File: config.mk
export PLATFORM = asap7
export DESIGN_NAME = image_bram_seq_flat
export DESIGN_NICKNAME = d
export VERILOG_FILES = /design/src/rtl/image_bram_seq_if.sv /design/src/rtl/image_bram_seq.sv /design/src/flat_wrapper.sv
export SDC_FILE = /design/constraint.sdc
export NUM_CORES = 1
export LEC_CHECK = 0
export BUFFER_PORTS_ARGS = -buffer_cell BUFx2_ASAP7_75t_R
export CAP_MARGIN = 0
export CORE_ASPECT_RATIO = 1.5
export CORE_MARGIN = 1
export CORE_UTILIZATION = 50
export CORNER = BC
export CTS_CLUSTER_DIAMETER = 30
export CTS_CLUSTER_SIZE = 24
export DETAILED_ROUTE_END_ITERATION = 8
export PLACE_DENSITY_LB_ADDON = 0.25
export SLEW_MARGIN = 20
export SYNTH_ARGS = -nofsm -noshare
export SYNTH_HDL_FRONTEND = slang
export SYNTH_SLANG_ARGS = --single-unit
export TNS_END_PERCENT = 5
File: constraint.sdc
# times in ps, capacitances in fF
create_clock -name CLK -period 250 [get_ports CLK]
set_input_delay 25 -clock CLK [delete_from_list [all_inputs] [get_ports CLK]]
set_output_delay 25 -clock CLK [all_outputs]
set_load 2 [all_outputs]
File: src/rtl/image_bram_seq_if.sv
// Bundle of every non-clock signal of the image BRAM sequencer: commands, load stream,
// pixel stream, BRAM port and status. master = sequencer side, slave = environment side.
interface image_bram_seq_if #(
    parameter int AW = 8,
    parameter int DW = 8
);
    logic          START_LOAD;
    logic          START_READ;
    logic          LOAD_VALID;
    logic [DW-1:0] LOAD_DATA;
    logic          LOAD_READY;
    logic          PIX_READY;
    logic          PIX_VALID;
    logic [DW-1:0] PIX_DATA;
    logic          PIX_LAST;
    logic [AW-1:0] BRAM_ADDR;
    logic [DW-1:0] BRAM_DI;
    logic          BRAM_EN;
    logic          BRAM_WE;
    logic [DW-1:0] BRAM_DO;
    logic          BUSY;
    logic          DONE;

    modport master (
        input  START_LOAD, START_READ, LOAD_VALID, LOAD_DATA, PIX_READY, BRAM_DO,
        output LOAD_READY, PIX_VALID, PIX_DATA, PIX_LAST,
        output BRAM_ADDR, BRAM_DI, BRAM_EN, BRAM_WE, BUSY, DONE
    );

    modport slave (
        output START_LOAD, START_READ, LOAD_VALID, LOAD_DATA, PIX_READY, BRAM_DO,
        input  LOAD_READY, PIX_VALID, PIX_DATA, PIX_LAST,
        input  BRAM_ADDR, BRAM_DI, BRAM_EN, BRAM_WE, BUSY, DONE
    );
endinterface

File: src/rtl/image_bram_seq.sv
// Sole owner of a 169 x 8 image BRAM: LOAD fills it from a byte stream, READ streams
// every pixel in address order to the neuron datapath with full backpressure.
//
// state  | meaning
// IDLE   | waiting for START_LOAD / START_READ, BRAM disabled
// LOAD   | accepting bytes, one BRAM write per accepted byte
// PRIME  | issue read of address 0
// STREAM | capture BRAM_DO into the pixel register, advance address on adv
// DRAIN  | last pixel held until the consumer takes it
module image_bram_seq #(
    parameter int DEPTH = 169,
    parameter int AW    = 8,
    parameter int DW    = 8
) (
    input  logic            CLK,
    input  logic            RST,
    image_bram_seq_if.master bus
);
    localparam logic [AW-1:0] LAST_ADDR = AW'(DEPTH - 1);

    typedef enum logic [2:0] {
        S_IDLE,
        S_LOAD,
        S_PRIME,
        S_STREAM,
        S_DRAIN
    } state_t;

    state_t        r_state;
    state_t        w_next;
    logic [AW-1:0] r_wr_addr;
    logic [AW-1:0] r_addr;
    logic [DW-1:0] r_di;
    logic [DW-1:0] r_pix_data;
    logic          r_en;
    logic          r_we;
    logic          r_pix_valid;
    logic          r_pix_last;
    logic          r_done;
    logic          w_adv;
    logic          w_load_acc;

    assign w_adv      = !r_pix_valid || bus.PIX_READY;
    assign w_load_acc = (r_state == S_LOAD) && bus.LOAD_VALID;

    always_ff @(posedge CLK) begin
        if (RST) r_state <= S_IDLE;
        else     r_state <= w_next;
    end

    always_comb begin
        w_next = r_state;
        case (r_state)
            S_IDLE: begin
                if (bus.START_LOAD)      w_next = S_LOAD;
                else if (bus.START_READ) w_next = S_PRIME;
            end
            S_LOAD:   if (w_load_acc && r_wr_addr == LAST_ADDR) w_next = S_IDLE;
            S_PRIME:  w_next = S_STREAM;
            S_STREAM: if (w_adv && r_addr == LAST_ADDR) w_next = S_DRAIN;
            S_DRAIN:  if (r_pix_valid && bus.PIX_READY) w_next = S_IDLE;
            default:  w_next = S_IDLE;
        endcase
    end

    always_ff @(posedge CLK) begin
        if (RST) begin
            r_wr_addr   <= '0;
            r_addr      <= '0;
            r_di        <= '0;
            r_en        <= 1'b0;
            r_we        <= 1'b0;
            r_pix_data  <= '0;
            r_pix_valid <= 1'b0;
            r_pix_last  <= 1'b0;
            r_done      <= 1'b0;
        end else begin
            r_done <= 1'b0;
            case (r_state)
                S_IDLE: begin
                    r_en      <= 1'b0;
                    r_we      <= 1'b0;
                    r_wr_addr <= '0;
                end
                S_LOAD: begin
                    r_en <= w_load_acc;
                    r_we <= w_load_acc;
                    if (w_load_acc) begin
                        r_addr    <= r_wr_addr;
                        r_di      <= bus.LOAD_DATA;
                        r_wr_addr <= r_wr_addr + 1'b1;
                        r_done    <= (r_wr_addr == LAST_ADDR);
                    end
                end
                S_PRIME: begin
                    r_addr <= '0;
                    r_en   <= 1'b1;
                    r_we   <= 1'b0;
                end
                // On a stall the address holds, so the BRAM keeps re-reading it and BRAM_DO stays put.
                S_STREAM: begin
                    if (w_adv) begin
                        r_pix_data  <= bus.BRAM_DO;
                        r_pix_valid <= 1'b1;
                        r_pix_last  <= (r_addr == LAST_ADDR);
                        if (r_addr < LAST_ADDR) r_addr <= r_addr + 1'b1;
                        else                    r_en   <= 1'b0;
                    end
                end
                S_DRAIN: begin
                    if (r_pix_valid && bus.PIX_READY) begin
                        r_pix_valid <= 1'b0;
                        r_pix_last  <= 1'b0;
                        r_done      <= 1'b1;
                    end
                end
                default: begin
                    r_en <= 1'b0;
                    r_we <= 1'b0;
                end
            endcase
        end
    end

    assign bus.LOAD_READY = (r_state == S_LOAD);
    assign bus.BUSY       = (r_state != S_IDLE);
    assign bus.DONE       = r_done;
    assign bus.BRAM_ADDR  = r_addr;
    assign bus.BRAM_DI    = r_di;
    assign bus.BRAM_EN    = r_en;
    assign bus.BRAM_WE    = r_we;
    assign bus.PIX_VALID  = r_pix_valid;
    assign bus.PIX_DATA   = r_pix_data;
    assign bus.PIX_LAST   = r_pix_last;
endmodule

File: src/flat_wrapper.sv
// flat-port wrapper written by rule: the top's interface ports become plain ports
module image_bram_seq_flat 
#(
    parameter int DEPTH = 169,
    parameter int AW    = 8,
    parameter int DW    = 8
)
  (CLK, RST, bus_START_LOAD, bus_START_READ, bus_LOAD_VALID, bus_LOAD_DATA, bus_PIX_READY, bus_BRAM_DO, bus_LOAD_READY, bus_PIX_VALID, bus_PIX_DATA, bus_PIX_LAST, bus_BRAM_ADDR, bus_BRAM_DI, bus_BRAM_EN, bus_BRAM_WE, bus_BUSY, bus_DONE);
  image_bram_seq_if #(.AW(AW), .DW(DW)) bus_i ();
  input  logic CLK;
  input  logic RST;
  input wire logic [$bits(bus_i.START_LOAD)-1:0] bus_START_LOAD;
  input wire logic [$bits(bus_i.START_READ)-1:0] bus_START_READ;
  input wire logic [$bits(bus_i.LOAD_VALID)-1:0] bus_LOAD_VALID;
  input wire logic [$bits(bus_i.LOAD_DATA)-1:0] bus_LOAD_DATA;
  input wire logic [$bits(bus_i.PIX_READY)-1:0] bus_PIX_READY;
  input wire logic [$bits(bus_i.BRAM_DO)-1:0] bus_BRAM_DO;
  output wire logic [$bits(bus_i.LOAD_READY)-1:0] bus_LOAD_READY;
  output wire logic [$bits(bus_i.PIX_VALID)-1:0] bus_PIX_VALID;
  output wire logic [$bits(bus_i.PIX_DATA)-1:0] bus_PIX_DATA;
  output wire logic [$bits(bus_i.PIX_LAST)-1:0] bus_PIX_LAST;
  output wire logic [$bits(bus_i.BRAM_ADDR)-1:0] bus_BRAM_ADDR;
  output wire logic [$bits(bus_i.BRAM_DI)-1:0] bus_BRAM_DI;
  output wire logic [$bits(bus_i.BRAM_EN)-1:0] bus_BRAM_EN;
  output wire logic [$bits(bus_i.BRAM_WE)-1:0] bus_BRAM_WE;
  output wire logic [$bits(bus_i.BUSY)-1:0] bus_BUSY;
  output wire logic [$bits(bus_i.DONE)-1:0] bus_DONE;
  assign bus_i.START_LOAD = bus_START_LOAD;
  assign bus_i.START_READ = bus_START_READ;
  assign bus_i.LOAD_VALID = bus_LOAD_VALID;
  assign bus_i.LOAD_DATA = bus_LOAD_DATA;
  assign bus_i.PIX_READY = bus_PIX_READY;
  assign bus_i.BRAM_DO = bus_BRAM_DO;
  assign bus_LOAD_READY = bus_i.LOAD_READY;
  assign bus_PIX_VALID = bus_i.PIX_VALID;
  assign bus_PIX_DATA = bus_i.PIX_DATA;
  assign bus_PIX_LAST = bus_i.PIX_LAST;
  assign bus_BRAM_ADDR = bus_i.BRAM_ADDR;
  assign bus_BRAM_DI = bus_i.BRAM_DI;
  assign bus_BRAM_EN = bus_i.BRAM_EN;
  assign bus_BRAM_WE = bus_i.BRAM_WE;
  assign bus_BUSY = bus_i.BUSY;
  assign bus_DONE = bus_i.DONE;
  image_bram_seq #(.DEPTH(DEPTH), .AW(AW), .DW(DW)) u_core (.CLK(CLK), .RST(RST), .bus(bus_i));
endmodule
; ---- Yosys cells after proc, flatten, opt, wreduce, memory -nomap -nowiden
; Index checks and enable logic that the tools add are counted.
[word_totals]
reg_bits = 40
out_inout_bits = 31
wordCells = 71
[op_classes]
n_addsub = 2
magnitude_cmp = 1
n_eq_ne = 14
n_mux = 24
bitwise = 1
n_reduce_logical = 19
[ops]
columns = op, count
row1 = $mux 8, 4
row2 = $pmux 8 s3, 1
row3 = $add 8x1->8 const B, 2
row4 = $eq 8x8->1 const B, 2
row5 = $pmux 8 s2, 1
row6 = $mux 3, 5
row7 = $pmux 3 s5, 1
row8 = $ne 2x1->1 const B, 6
row9 = $lt 8x8->1 const B, 1
row10 = $pmux 1 s2, 4
row11 = $reduce_and 4->1, 2
row12 = $mux 1, 7
row13 = $eq 3x2->1 const B, 2
row14 = $reduce_and 2->1, 3
row15 = $reduce_and 3->1, 2
row16 = $reduce_bool 3->1, 2
row17 = $logic_and 1x1->1, 4
row18 = $pmux 1 s4, 1
row19 = $reduce_bool 2->1, 2
row20 = $eq 3x1->1 const B, 1
row21 = $eq 3x3->1 const B, 1
row22 = $logic_not 3->1, 1
row23 = $ne 3x3->1 const B, 1
row24 = $ne 2x2->1 const B, 1
row25 = other kinds (4), 4

; ---- Longest topological paths before layout
; Gate-level depths: netlist of run 1.
[logic_depth]
depth_word = 5
depth_mapped = 7
ltp_nobuf = 5

; ---- Least setup slack after synthesis of run 1
; Ideal clock, no wire load.
[synth_timing]
path_type = register -> register
startpoint = register u_core.r_state[1]
endpoint = register u_core.r_pix_last, in the netlist u_core.bus.PIX_LAST
arrival_time_ps = 175.2
required_time_ps = 234.9
setup_slack_ps = 59.8
path_stages_with_launch = 8
synth_period_minus_slack_ps = 190.2
cell_sequence = DFFHQNx1 > INVx2 > BUFx3 > AND3x1 > BUFx3 > BUFx3 > AND4x1 > OA21x2
[synth_between]
elab_chain_len = 3
elab_cells_between_ends = 7
[synth_rtl]
columns = element, line
row1 = start: declaration, image_bram_seq.sv:29  ; state_t r_state;
row2 = start signal: assignment, image_bram_seq.sv:48  ; else r_state <= w_next;
row3 = $eq 3x3->1 / $eq 3x2->1 (equally long branches), image_bram_seq.sv:79  ; case (r_state)
row4 = $ne 2x1->1 (no line) / $reduce_bool 2->1 (equally long branches), n/a
row5 = $reduce_and 3->1 (no line), n/a
row6 = end signal: assignment, image_bram_seq.sv:105  ; r_pix_last <= (r_addr == LAST_ADDR);
row7 = end: declaration, image_bram_seq.sv:38  ; logic r_pix_last;
; Several ways; a longest one is shown, not always the timed one.
; A chain may end at the register's enable or synchronous reset.

; ---- Worst setup path after layout of run 1
[layout_timing]
startpoint = register u_core.r_state[0]
endpoint = register u_core.r_pix_last, in the netlist u_core.bus.PIX_LAST
; Same word-level chain as after synthesis.

==> flow_summary.json, run 1 <==
{
  "status": "complete, no violations",
  "fillers": 347,
  "rows": 34,
  "place_hpwl_um": 449,
  "via_count": 2276,
  "path_class": "reg -> reg",
  "syn_inst": 241,
  "p_leak_nw": 21.5,
  "critPathLaunchType": "flop",
  "nNetsFinal": 313,
  "post_drt_wl_per_cell_um": 1.63,
  "synth.avg_cell_area_um2": 0.126,
  "die_x_um": 8.35,
  "overflow": 0,
  "seq_area_um2": 11.7,
  "cts_root_buf": "BUFx2",
  "ant_nets": 0,
  "cts.clk_slew.worst_paths_ps": 29,
  "netlist_area_um2": 30.3,
  "min_period_ps": 209,
  "grt_pass1_vias": 2204,
  "multi_input_area_um2": 15.6,
  "worst-path-max-fanout": 21,
  "start_util_pct": 52.2,
  "cp_data_required_time_ps": 282,
  "fmax_ghz": 4.77,
  "totalNegativeSetupSlack_ps": 0,
  "antenna_cells": 0,
  "seq_area_frac_synth_pct": 38.5,
  "io_buffers": 52,
  "critPathArrivalTime_ps": 242,
  "clock-sinks": 40,
  "cts_tree": "built",
  "drt_pass1_iterations": 4,
  "first_iter_violations": 47,
  "area_growth_pct": 19.0,
  "ir_worst_vdd_mv": 4.35,
  "hold_path_class": "in -> reg",
  "cts.htree.levels": 2,
  "cts_buffers": 5,
  "worstSetupEndpointType": "flop",
  "clock_path_buffers": 2,
  "drive_above_1_share_pct": 38.7,
  "ys_warn_count": 1,
  "setup_viol": 0,
  "async_reset_ff_share_pct": 0,
  "skew_ps": 4.01,
  "synth_top_cells_by_area": "DFFHQNx1, OA211x2, AO21x1, INVx1, NAND2x1",
  "slew_headroom_pct": 63.4,
  "syn-num-nets": 263,
  "gr-usage-all-layers_pct": 7.57,
  "drv_slew": 0,
  "synth_top_area_cell": "DFFHQNx1",
  "ctsHoldBuffers": 0,
  "tightest_slew_ps": 117,
  "finalHoldViolCount": 0,
  "drc": 0,
  "die_y_um": 11.5,
  "core_area_um2": 58.0,
  "ctsResizeCount": 0,
  "finalCritPeriodShare_pct": 83.8,
  "power.density_nw_per_um2": 15000,
  "synth-seq-cells": 40,
  "wirelength_um": 587,
  "rsz0062_at_grt": "false",
  "synth_top_area_share_pct": 38.5,
  "cap_violations": 0,
  "synthFlopType": "DFFHQNx1",
  "routed_via_density": 6.32,
  "grt_pass1_wl_um": 945,
  "grt_max_degree": 28,
  "place_congestion": 0.512,
  "synthDistinctLibCells": 32,
  "cts_setup_buffers": 0,
  "clk_latency_ps": 40,
  "holdWs_ps": 1.92,
  "die_area_um2": 96.3,
  "boundaryPins": 53
}
[kinds of logic after synthesis]
| logic type | count (synthesis) | share of synthesized area, % |
|---|---|---|
| AOI/OAI and AO/OA | 77 | 29.8 |
| xor gates and xnor gates | 6 | 3.23 |
| buffers and inverters | 58 | 10.1 |
| DFF | 40 | 38.5 |
| and+or+nand+nor | 60 | 18.4 |
[power breakdown]
part	internal [mW]	switching [mW]
registers	0.262	0.0139
clock network	0.0615	0.0831
logic	0.0586	0.0617
[stage by stage]
stage          area, um2  power (mW)  utilization (%)  setup slack [ps]  cells
6_report            36.0       0.541             62.1              40.5    360
5_1_grt             36.0       0.555             62.1              34.1    360
4_1_cts             36.0       0.542             62.1              43.5    360
3_5_place_dp        35.3       0.406             60.8              41.6    352
3_3_place_gp        35.3       0.405             60.8              44.8    352
2_1_floorplan       30.3       0.380                -              59.8    241
[sequential cells by signal, indices dropped and copies added, names as in the netlist]
name and flops:
u_core.bus.PIX_LAST 1, u_core.bus.PIX_VALID 1, u_core.bus.PIX_DATA 8, u_core.bus.BRAM_EN 1, u_core.bus.DONE 1, u_core.r_wr_addr 8
u_core.bus.BRAM_ADDR 8, u_core.bus.BRAM_WE 1, u_core.bus.BRAM_DI 8, u_core.r_state 3
[worst max-delay path, stage by stage, from the launching register on]
cell and delay [ps]:
DFFHQNx1 64, INVx1 20, AND3x1 18, BUFx3 25, NAND2x1 33, AND3x1 23
OA21x2 15
[synth_stat cells (all sizes together) (2+ instances only)]
cell,instances
INV,46
DFFHQN,40
AO21,23
OA211,21
NAND2,15
BUF,12
AND2,9
AOI21,8
OR3,8
AND4,6
AO221,6
OA21,6
OR2,5
OR4,5
AND3,4
AO32,4
NOR2,4
XNOR2,4
AO31,2
AOI221,2
OAI21,2
OR5,2
XOR2,2
[layout make-up]
class	instances	area share, %
Clock buffer	7	1.86
Multi-Input combinational cell	143	43.2
Clock inverter	1	0.202
Tap cell	68	5.50
Sequential cell	40	32.4
Timing Repair Buffer	55	11.3
Inverter	46	5.63
[placed cells by master (no fill, tap or decap), types with 3 or more instances in the layout]
| cell type | n |
|---|---|
| BUFx2 | 58 |
| INVx1 | 45 |
| DFFHQNx1 | 40 |
| AO21x1 | 23 |
| OA211x2 | 21 |
| NAND2x1 | 15 |
| AND2x2 | 9 |
| OR3x1 | 8 |
| AOI21x1 | 8 |
| AND4x1 | 6 |
| AO221x1 | 6 |
| OA21x2 | 6 |
| OR4x1 | 5 |
| OR2x2 | 5 |
| AND3x1 | 4 |
| NOR2x1 | 4 |
| AO32x1 | 4 |
| XNOR2x2 | 3 |
| BUFx3 | 3 |
[routing by layer]
metal  track usage [%]  vias up  wire [um]
M6                   0        0          0
M3                16.6      121        304
M2                14.7     1179        203
M5                3.04        0         33
M7                   0        -          0
M4                2.42       42         45
M1                   -      934          -
[worst paths after layout]
path                             to  depth (start not counted)          startpoint  slack (ps)
min          u_core.bus.PIX_DATA[3]                          2      bus_BRAM_DO[3]           2
max reg2reg     u_core.bus.PIX_LAST                          6   u_core.r_state[0]          41
min reg2reg      u_core.bus.BRAM_EN                          2  u_core.bus.BRAM_EN          48
max             u_core.bus.PIX_LAST                          6   u_core.r_state[0]          41
No activity file was read; power rests on OpenSTA's default activity.
==> run 2, diff against run 1 <==
==> constraint.sdc (replaced) <==
# times in ps, capacitances in fF
create_clock -name CLK -period 200 [get_ports CLK]
set_input_delay 20 -clock CLK [delete_from_list [all_inputs] [get_ports CLK]]
set_output_delay 20 -clock CLK [all_outputs]
set_load 2 [all_outputs]
==> flow_summary.json, run 2 (synthesized netlist as in run 1, its figures left out) <==
{
  "status": "complete, no violations",
  "final_common_cell": "BUFx2",
  "post_drt_wl_per_cell_um": 1.62,
  "clk_latency_ps": 40,
  "cts.clk_slew.worst_paths_ps": 27,
  "cts_buffers": 5,
  "routed_via_density": 6.27,
  "slew_headroom_pct": 83.4,
  "area_growth_pct": 27.3,
  "grt_max_degree": 23,
  "cp_data_required_time_ps": 232,
  "start_util_pct": 52.2,
  "drive_above_1_share_pct": 44.6,
  "drv_slew": 0,
  "fin_total_pwr_mw": 0.694,
  "place_congestion": 0.510,
  "clock-sinks": 40,
  "nNetsFinal": 344,
  "critPathArrivalTime_ps": 222,
  "rows": 34,
  "ant_nets": 0,
  "fmax_ghz": 5.25,
  "boundaryPins": 53,
  "finalCritPeriodShare_pct": 95.3,
  "antenna_cells": 0,
  "worstSetupEndpointType": "flop",
  "cts.htree.levels": 2,
  "drt_pass1_iterations": 4,
  "cts_root_buf": "BUFx2",
  "core_area_um2": 58.0,
  "path_class": "reg -> reg",
  "die_y_um": 11.5,
  "grt_pass1_wl_mm": 1.07,
  "via_count": 2453,
  "grt_pass1_vias": 2412,
  "overflow": 0,
  "io_buffers": 52,
  "drc": 0,
  "critPathLaunchType": "flop",
  "ir_worst_vdd_mv": 3.65,
  "place_hpwl_um": 479,
  "clock_path_buffers": 2,
  "finalHoldViolCount": 0,
  "rsz0062_at_grt": "false",
  "wirelength_um": 632,
  "power.density_nw_per_um2": 18000,
  "skew_ps": 3.78,
  "hold_path_class": "in -> reg",
  "min_period_ps": 191,
  "totalNegativeSetupSlack_ps": 0,
  "cap_violations": 0,
  "p_leak_nw": 24.0,
  "placed_area_um2": 36.5,
  "cts_tree": "built",
  "tightest_slew_ps": 53.1,
  "holdWs_ps": 3.11,
  "cts_setup_buffers": 0,
  "most-common-layout-cells": "BUFx2, INVx1, DFFHQNx1",
  "die_x_um": 8.35,
  "stdcell_area_um2": 38.5,
  "die_area_um2": 96.3,
  "worst-path-max-fanout": 21,
  "gr-usage-all-layers_pct": 8.47,
  "setup_viol": 0,
  "ff2ff_setup_slack_ps": 9,
  "first_iter_violations": 59
}
run 2: cell count changes in the layout (fill, tap and decap cells not counted):
cell    delta
BUFx3     +12
BUFx6f     +1
BUFx2     +18
run 2: layer usage:
layer | global-route usage [%] | routed length (um) | vias up
M1 | - | - | 996
M2 | 16.3 | 211 | 1295
M3 | 18.9 | 341 | 125
M4 | 2.29 | 47 | 37
M5 | 3.43 | 30 | 0
M6 | 0 | 0 | 0
M7 | 0 | 0 | -
run 2: path summary, 6_finish.rpt:
| path | startpoint | to | cells after the start |
|---|---|---|---|
| setup / recovery | u_core.r_state[0] | u_core.bus.BRAM_ADDR[3] | 6 |
| hold / removal | bus_PIX_READY | u_core.bus.PIX_VALID | 4 |
| setup reg to reg | u_core.r_state[0] | u_core.bus.BRAM_ADDR[3] | 6 |
| hold reg to reg | u_core.bus.BRAM_WE | u_core.bus.BRAM_WE | 2 |
run 2: critical path, stage by stage (launching register included):
cell and delay (ps):
DFFHQNx1 53, INVx1 20, AND3x1 23, BUFx3 28
AO32x1 23, AND2x2 14, AO32x1 17
run 2: through the flow:
| step | setup slack, ps | utilization [%] | std cells |
|---|---|---|---|
| after global placement | 11.4 | 62.9 | 365 |
| after CTS | 11.9 | 66.4 | 391 |
| final | 9.39 | 66.4 | 391 |
| after global routing | 4.40 | 66.4 | 391 |
| after detailed placement | 9.47 | 62.9 | 365 |
| after floorplan | 9.79 | - | 241 |
run 2: cell type report:
type	instances	area (um2)
flip-flops and latches	40	11.7
repair buffers	86	6.56
fillers	332	19.5
well taps	68	1.98
inverters	46	2.03
clock buffers	7	0.671
multi-input cells	143	15.6
clock inverters	1	0.0729
run 2: power by group:
group	switching [mW]	internal, mW	leakage (nW)	total, mW
combinational	0.0880	0.0883	16.9	0.176
clock	0.102	0.0768	0.538	0.178
sequential	0.0114	0.327	6.56	0.339
run 2: timing repair:
action	4_1_cts	5_1_grt
hold endpoints to repair	22	0
endpoints found under the setup margin	0	0
gates resized for setup	0	0
hold buffers	18	0
==> run 3, diff against run 2 <==
--- a/config.mk
+++ b/config.mk
@@ -14,7 +14,7 @@
 export CTS_CLUSTER_DIAMETER = 30
 export CTS_CLUSTER_SIZE = 24
 export DETAILED_ROUTE_END_ITERATION = 8
-export PLACE_DENSITY_LB_ADDON = 0.25
+export PLACE_DENSITY = 0.75
 export SLEW_MARGIN = 20
 export SYNTH_ARGS = -nofsm -noshare
 export SYNTH_HDL_FRONTEND = slang
==> flow_summary.json, run 3 (synthesized netlist as in run 1, its figures left out) <==
{
  "setup_ws_ps": 8.68,
  "fillers": 340,
  "drv_slew": 0,
  "min_period_ps": 191,
  "fmax_ghz": 5.23,
  "worstHoldPathCells": 4,
  "area_growth_pct": 27.7,
  "grt_pass1_wl_mm": 1.01,
  "stdcell_area_um2": 38.7,
  "clock_path_buffers": 2,
  "place_hpwl_um": 472,
  "io_buffers": 52,
  "setup_viol": 0,
  "gr-usage-all-layers_pct": 8.11,
  "skew_ps": 3.98,
  "ff2ff_setup_slack_ps": 9,
  "die_area_um2": 96.3,
  "cts_root_buf": "BUFx2",
  "rsz0062_at_grt": "false",
  "placed_area_um2": 36.7,
  "final_common_cell": "BUFx2",
  "p_leak_nw": 24.3,
  "min_to": "u_core.bus.PIX_VALID",
  "slew_headroom_pct": 82.3,
  "core_area_um2": 58.0,
  "die_x_um": 8.35,
  "drt_pass1_iterations": 4,
  "dpl_worst_slack_ps": 5.72,
  "rr_startpoint": "u_core.r_state[0]",
  "antenna_cells": 0,
  "worst-path-max-fanout": 9,
  "critPathLaunchType": "flop",
  "cp_data_required_time_ps": 233,
  "cts_buffers": 5,
  "cts.htree.levels": 2,
  "first_iter_violations": 47,
  "place_congestion": 0.509,
  "ant_nets": 0,
  "boundaryPins": 53,
  "overflow": 0,
  "seq_area_um2": 11.7,
  "route.m3.wl_um": 322,
  "critPathArrivalTime_ps": 224,
  "finalHoldViolCount": 0,
  "reg2reg_depth": 5,
  "reg2reg_to": "u_core.bus.BRAM_ADDR[7]",
  "drc": 0,
  "routed_via_density": 6.14,
  "clk_latency_ps": 40,
  "tightest_slew_ps": 56.8,
  "start_util_pct": 52.2,
  "totalNegativeSetupSlack_ps": 0,
  "grt_pass1_vias": 2388,
  "wirelength_um": 614,
  "wl_m4_um": 47,
  "finalCritPeriodShare_pct": 95.7,
  "cts.clk_slew.worst_paths_ps": 27,
  "clock-sinks": 40,
  "worstSetupEndpointType": "flop",
  "nNetsFinal": 344,
  "status": "complete, no violations",
  "most-common-layout-cells": "BUFx2, INVx1, DFFHQNx1",
  "grt_max_degree": 23,
  "post_drt_wl_per_cell_um": 1.57,
  "cts_tree": "built",
  "rows": 34,
  "multi_input_area_um2": 15.6,
  "hold_path_class": "in -> reg",
  "highest_layer": "M5",
  "power.density_nw_per_um2": 17900,
  "utilization_pct": 66.7,
  "ir_worst_vdd_mv": 3.48,
  "via_count": 2399,
  "drive_above_1_share_pct": 44.6,
  "die_y_um": 11.5,
  "m2Wirelength_um": 218,
  "path_class": "reg -> reg",
  "cts_setup_buffers": 0,
  "min_from": "bus_PIX_READY",
  "cap_violations": 0
}
==> run 3: per-stage QoR <==
stage               hold slack (ps)  power, mW  instances
floorplan                      28.2      0.475        241
global placement               42.5      0.519        366
detailed placement             42.6      0.520        366
CTS                            3.60      0.697        391
global route                   3.80      0.714        391
finish                         4.10      0.693        391
==> run 3: worst max-delay path by stage <==
stage / from / end / slack, ps / depth (start not counted)
floorplan: u_core.r_state[1] / u_core.bus.PIX_LAST / 10 / 7
global placement: u_core.r_state[0] / u_core.bus.BRAM_ADDR[1] / 10 / 5
detailed placement: u_core.r_state[0] / u_core.bus.BRAM_ADDR[4] / 6 / 5
CTS: u_core.r_state[0] / u_core.bus.BRAM_ADDR[7] / 10 / 5
global route: u_core.r_state[0] / u_core.bus.BRAM_ADDR[4] / 3 / 5
finish: u_core.r_state[0] / u_core.bus.BRAM_ADDR[7] / 9 / 5
==> run 3: cell type report <==
cell class,instances,area share [%]
inverters,46,5.24
clock inverters,1,0.189
repair buffers,86,17.3
well taps,68,5.13
flip-flops and latches,40,30.2
clock buffers,7,1.73
multi-input cells,143,40.2
==> run 3: report_power, final <==
| part | switching [mW] | leakage [nW] | total, mW | internal [mW] |
|---|---|---|---|---|
| clock network | 0.101 | 0.538 | 0.177 | 0.0768 |
| registers | 0.0114 | 6.56 | 0.339 | 0.327 |
| logic | 0.0879 | 17.2 | 0.176 | 0.0885 |
==> run 3: repair_timing <==
item                                   CTS  global route
hold buffers                            17             0
resized for setup                        0             0
endpoints found under the hold margin   17             0
==> run 3: metal layers <==
metal,track usage [%],vias up
M2,15.1,1246
M4,2.51,32
M6,0,0
M5,3.04,0
M3,18.4,125
M1,-,996
M7,0,-
==> run 3: worst max-delay path: stages, from the launching register on <==
cell	delay, ps
DFFHQNx1	52
INVx1	20
AND3x1	24
AO221x1	44
AO221x1	24
OA211x2	19
